### config.mk
export PLATFORM = ihp-sg13g2
export DESIGN_NAME = obuf_fifo
export DESIGN_NICKNAME = d
export VERILOG_FILES = /design/src/rtl/obuf_fifo.sv
export SDC_FILE = /design/constraint.sdc
export NUM_CORES = 1
export LEC_CHECK = 0
export ABC_AREA = 1
export BUFFER_PORTS_ARGS = -buffer_cell sg13g2_buf_2
export CAP_MARGIN = 20
export CORE_MARGIN = 20
export CORE_UTILIZATION = 29
export CTS_CLUSTER_SIZE = 7
export DETAILED_ROUTE_END_ITERATION = 8
export SLEW_MARGIN = 20
export SYNTH_ARGS = -nofsm -noshare
export SYNTH_HDL_FRONTEND = slang
export SYNTH_SLANG_ARGS = --single-unit
### constraint.sdc
create_clock -name clk -period 2.9 [get_ports clk]
set_input_delay 0.435 -clock clk [delete_from_list [all_inputs] [get_ports clk]]
set_output_delay 0.435 -clock clk [all_outputs]
set_load 0.01 [all_outputs]
### src/rtl/obuf_fifo.sv
// Registered first-word-fall-through output buffer with a valid/ready handshake on both sides,
// occupancy reporting and a synchronous flush. Every output is decoded from registered state only.
module obuf_fifo #(
  parameter int  WIDTH = 8,
  parameter int  DEPTH = 4,
  localparam int LW    = $clog2(DEPTH + 1)
) (
  input  logic             clk,
  input  logic             rst,
  input  logic             flush,
  input  logic [WIDTH-1:0] in_data,
  input  logic             in_valid,
  output logic             in_ready,
  output logic [WIDTH-1:0] out_data,
  output logic             out_valid,
  input  logic             out_ready,
  output logic [LW-1:0]    level
);

  localparam int            PW     = (DEPTH > 1) ? $clog2(DEPTH) : 1;
  localparam logic [LW-1:0] FULL_L = LW'(DEPTH);

  logic [WIDTH-1:0] mem [DEPTH];
  logic [PW-1:0]    wr_ptr;
  logic [PW-1:0]    rd_ptr;
  logic [LW-1:0]    count;
  logic             push;
  logic             pop;

  // in_ready looks at count alone, so a full buffer refuses a word even in a cycle that pops.
  assign in_ready  = (count != FULL_L);
  assign out_valid = (count != '0);
  assign out_data  = out_valid ? mem[rd_ptr] : '0;
  assign level     = count;

  assign push = in_valid & in_ready;
  assign pop  = out_valid & out_ready;

  // NOTE: sequential state uses non-blocking assignments so that every register samples pre-edge values.
  always_ff @(posedge clk) begin
    if (rst || flush) begin
      wr_ptr <= '0;
      rd_ptr <= '0;
      count  <= '0;
    end else begin
      if (push) wr_ptr <= wr_ptr + 1'b1;
      if (pop)  rd_ptr <= rd_ptr + 1'b1;
      if (push && !pop)      count <= count + 1'b1;
      else if (pop && !push) count <= count - 1'b1;
    end
  end

  // NOTE: storage is deliberately not reset; stale entries are never visible because out_data is masked while empty.
  always_ff @(posedge clk) begin
    if (push && !rst && !flush) mem[wr_ptr] <= in_data;
  end

endmodule

==> impl_metrics.env <==
export IMPL_status="finished, final reports clean"
export IMPL_setup_viol=0
export IMPL_area_growth_pct=18.5
export IMPL_metal2_length_um=3640
export IMPL_grt_max_degree=9
export IMPL_slew_violations=0
export IMPL_ioPinCount=26
export IMPL_fill_cells=832
export IMPL_reg2reg_to="mem[2][5]$_DFFE_PP_"
export IMPL_wl_per_cell_um=18.5
export IMPL_dr_pass1_iters=4
export IMPL_finClkSkew_ns=0.00239
export IMPL_max_stage_delay_ns=0.19
export IMPL_ys_ff_latch=41
export IMPL_cts_inserted_buffers=9
export IMPL_clk_latency_ns=0.23
export IMPL_die_height_um=153
export IMPL_worstSetupEndpointType="output pin"
export IMPL_hold_path_class="reg -> reg"
export IMPL_wl_metal4_um=77
export IMPL_worstMarginPinSlew_ns=0.166
export IMPL_worst_path_max_fanout=8
export IMPL_cp_required_ns=2.47
export IMPL_fin_crit_ns=1.57
export IMPL_track_usage_pct=3.91
export IMPL_ctsResizeCount=0
export IMPL_routed_via_count=1683
export IMPL_power_internal_w=0.00100
export IMPL_final_nets=345
export IMPL_tns_ns=0
export IMPL_cp_cell_sequence="inv_1 > buf_1 > buf_1 > a21oi_1 > o21ai_1 > a21oi_1 > buf_2"
export IMPL_drive_gt1_share_pct=12.5
export IMPL_critical_path_class="reg -> out"
export IMPL_min_to="mem[1][4]$_DFFE_PP_"
export IMPL_n_tap_cell=0
export IMPL_p_seq_share_pct=71.0
export IMPL_grt_ovfl_total=0
export IMPL_clk_pin_slew_ns=0.04
export IMPL_power_density_nw_per_um2=272
export IMPL_cts_tree="built"
export IMPL_maxSlewHeadroom_pct=93.4
export IMPL_comb_power_share_pct=8.1
export IMPL_cts_buffer_depth=2
export IMPL_drtIter0Drc=53
export IMPL_cts_sinks=41
export IMPL_leakagePower_nw=507
export IMPL_via_per_inst=4.99
export IMPL_htree_num_levels=3
export IMPL_num_rows=29
export IMPL_start_kind="flop"
export IMPL_dieWidth_um=153
export IMPL_top_layer="Metal4"
export IMPL_start_util_pct=30.2
export IMPL_fmax_mhz=638
export IMPL_r2r_slack_ns=1.69
export IMPL_cp_slowest_cell="dfrbpq_1"
export IMPL_timing_rr_start="level[0]$_SDFFE_PP0P_"
export IMPL_netSwitchingPower_w=0.000201
export IMPL_ctsHoldBuffers=0
export IMPL_wl_metal3_um=2520
export IMPL_timing_max_cap_violations=0
export IMPL_arrival_ns=1.13
export IMPL_antenna_found_initial=0
export IMPL_postCtsSetupBuffers=0
export IMPL_hp_start="mem[1][4]$_DFFE_PP_"
export IMPL_synth_avg_cell_area_um2=14.8
export IMPL_place_gp_congestion=0.459
export IMPL_ir_worst_vdd_mv=1.73
export IMPL_reg2reg_depth=6
export IMPL_grt_pass1_wl_um=10400
export IMPL_totalWireLength_um=6230
export IMPL_finalPower_w=0.00120
export IMPL_coreArea_um2=12400
export IMPL_antenna_left=0
export IMPL_finalHoldViolations=0
export IMPL_grt_pass1_vias=1757
export IMPL_yosysWarnings=1
export IMPL_ys_seq_area_share_pct=53.9
export IMPL_syn_cell_area_um2=3730
export IMPL_switching_share_pct=16.7
export IMPL_pwr_share_clk_pct=20.9
export IMPL_antenna_diode_count=0
export IMPL_post_route_period_util_pct=54.0
export IMPL_rsz0062_at_grt="false"
export IMPL_syn_inst=252
export IMPL_hpwl_um=5110
export IMPL_drc=0
export IMPL_min_path_cells=2
export IMPL_fanout_violations=0
export IMPL_io_buffers=25
export IMPL_dieArea_um2=23500
export IMPL_synth_cell_type_count=20
export IMPL_root_buffer="buf_4"
[flip-flops by register name (all words and copies together) (netlist names), named ones only]
| name | count |
|---|---|
| mem | 32 |
| level | 3 |
| wr_ptr | 2 |
| rd_ptr | 2 |
[cells in the final DEF (no fill, tap or decap)]
cell type / netlist / routed
buf_2: 5 / 25
nand2b_1: 17 / 17
nand3_1: 26 / 26
a21oi_1: 20 / 20
nand4_1: 2 / 2
nor3_1: 3 / 3
nor2b_1: 1 / 1
and2_1: 1 / 1
inv_4: 1 / 1
inv_1: 25 / 32
buf_1: 5 / 15
a21oi_2: 1 / 1
nor2_1: 7 / 7
nor2_2: 3 / 3
dfrbpq_1: 41 / 41
buf_4: 0 / 9
o21ai_1: 25 / 25
tiehi: 1 / 41
nand2_2: 3 / 3
nand2_1: 64 / 64
[layer usage]
| layer | vias to the layer above | track usage (%) |
|---|---|---|
| Metal1 | 967 | - |
| Metal2 | 697 | 10.6 |
| Metal3 | 19 | 5.60 |
| Metal4 | 0 | 0 |
| Metal5 | - | 0 |
[synth_stat cells (all sizes together)]
library cell	number	area, um^2
a21oi	21	196
and2	1	9.07
buf	11	105
dfrbpq	41	2010
inv	26	147
nand2	67	497
nand2b	17	154
nand3	26	236
nand4	2	21.8
nor2	10	83.5
nor2b	1	9.07
nor3	3	27.2
o21ai	25	227
tiehi	1	7.26
[worst max-delay path by stage]
stage | start | to | slack [ns] | cells past startpoint
final | flop | out_data[6] | 1.33 | 7
after global routing | level[0]$_SDFFE_PP0P_ | out_data[1] | 1.20 | 5
after CTS | flop | out_data[6] | 1.31 | 7
after detailed placement | in_valid | mem[2][5]$_DFFE_PP_ | 1.49 | 7
after global placement | in_valid | mem[2][0]$_DFFE_PP_ | 1.52 | 7
after floorplan | flop | out_data[5] | 1.74 | 6
[worst max-delay path: cells and delay by family, from the launching register on]
kind	cells	cell delay [ns]
buffers and inverters	4	0.48
flip-flops	1	0.19
AO/OA/AOI/OAI	3	0.23
[power groups by stage]
| stage | sequential, W | combinational, W | clock [W] |
|---|---|---|---|
| 2_1_floorplan | 0.000857 | 0.0000706 | 0 |
| 3_3_place_gp | 0.000864 | 0.0000951 | 0 |
| 3_5_place_dp | 0.000865 | 0.0000970 | 0 |
| 4_1_cts | 0.000855 | 0.0000974 | 0.000261 |
| 5_1_grt | 0.000858 | 0.000112 | 0.000281 |
| 6_report | 0.000854 | 0.0000970 | 0.000252 |
[cell type report]
| class | instances | area, um^2 | area share (%) |
|---|---|---|---|
| clock buffer | 9 | 131 | 2.96 |
| timing repair buffer | 40 | 336 | 7.60 |
| inverter | 26 | 147 | 3.33 |
| clock inverter | 7 | 38.1 | 0.862 |
| sequential | 41 | 2010 | 45.5 |
| tie | 41 | 298 | 6.74 |
| multi-input combinational | 173 | 1460 | 33.1 |
[per-stage QoR]
step / area [um^2] / utilization (%) / setup slack, ns / std cells / hold WS, ns
floorplan: 4020 / - / 1.74 / 292 / 0.263
global placement: 4250 / 34.4 / 1.52 / 321 / 0.276
detailed placement: 4250 / 34.4 / 1.49 / 321 / 0.277
CTS: 4420 / 35.7 / 1.31 / 337 / 0.290
global route: 4420 / 35.7 / 1.20 / 337 / 0.308
finish: 4420 / 35.7 / 1.33 / 337 / 0.289
[cell families after synthesis]
logic type	synth area share, %
compound gates	11.3
buf+inv	6.76
flops	53.9
other cells	0.195
simple gates	27.8
(Power assumes the default switching activity.)
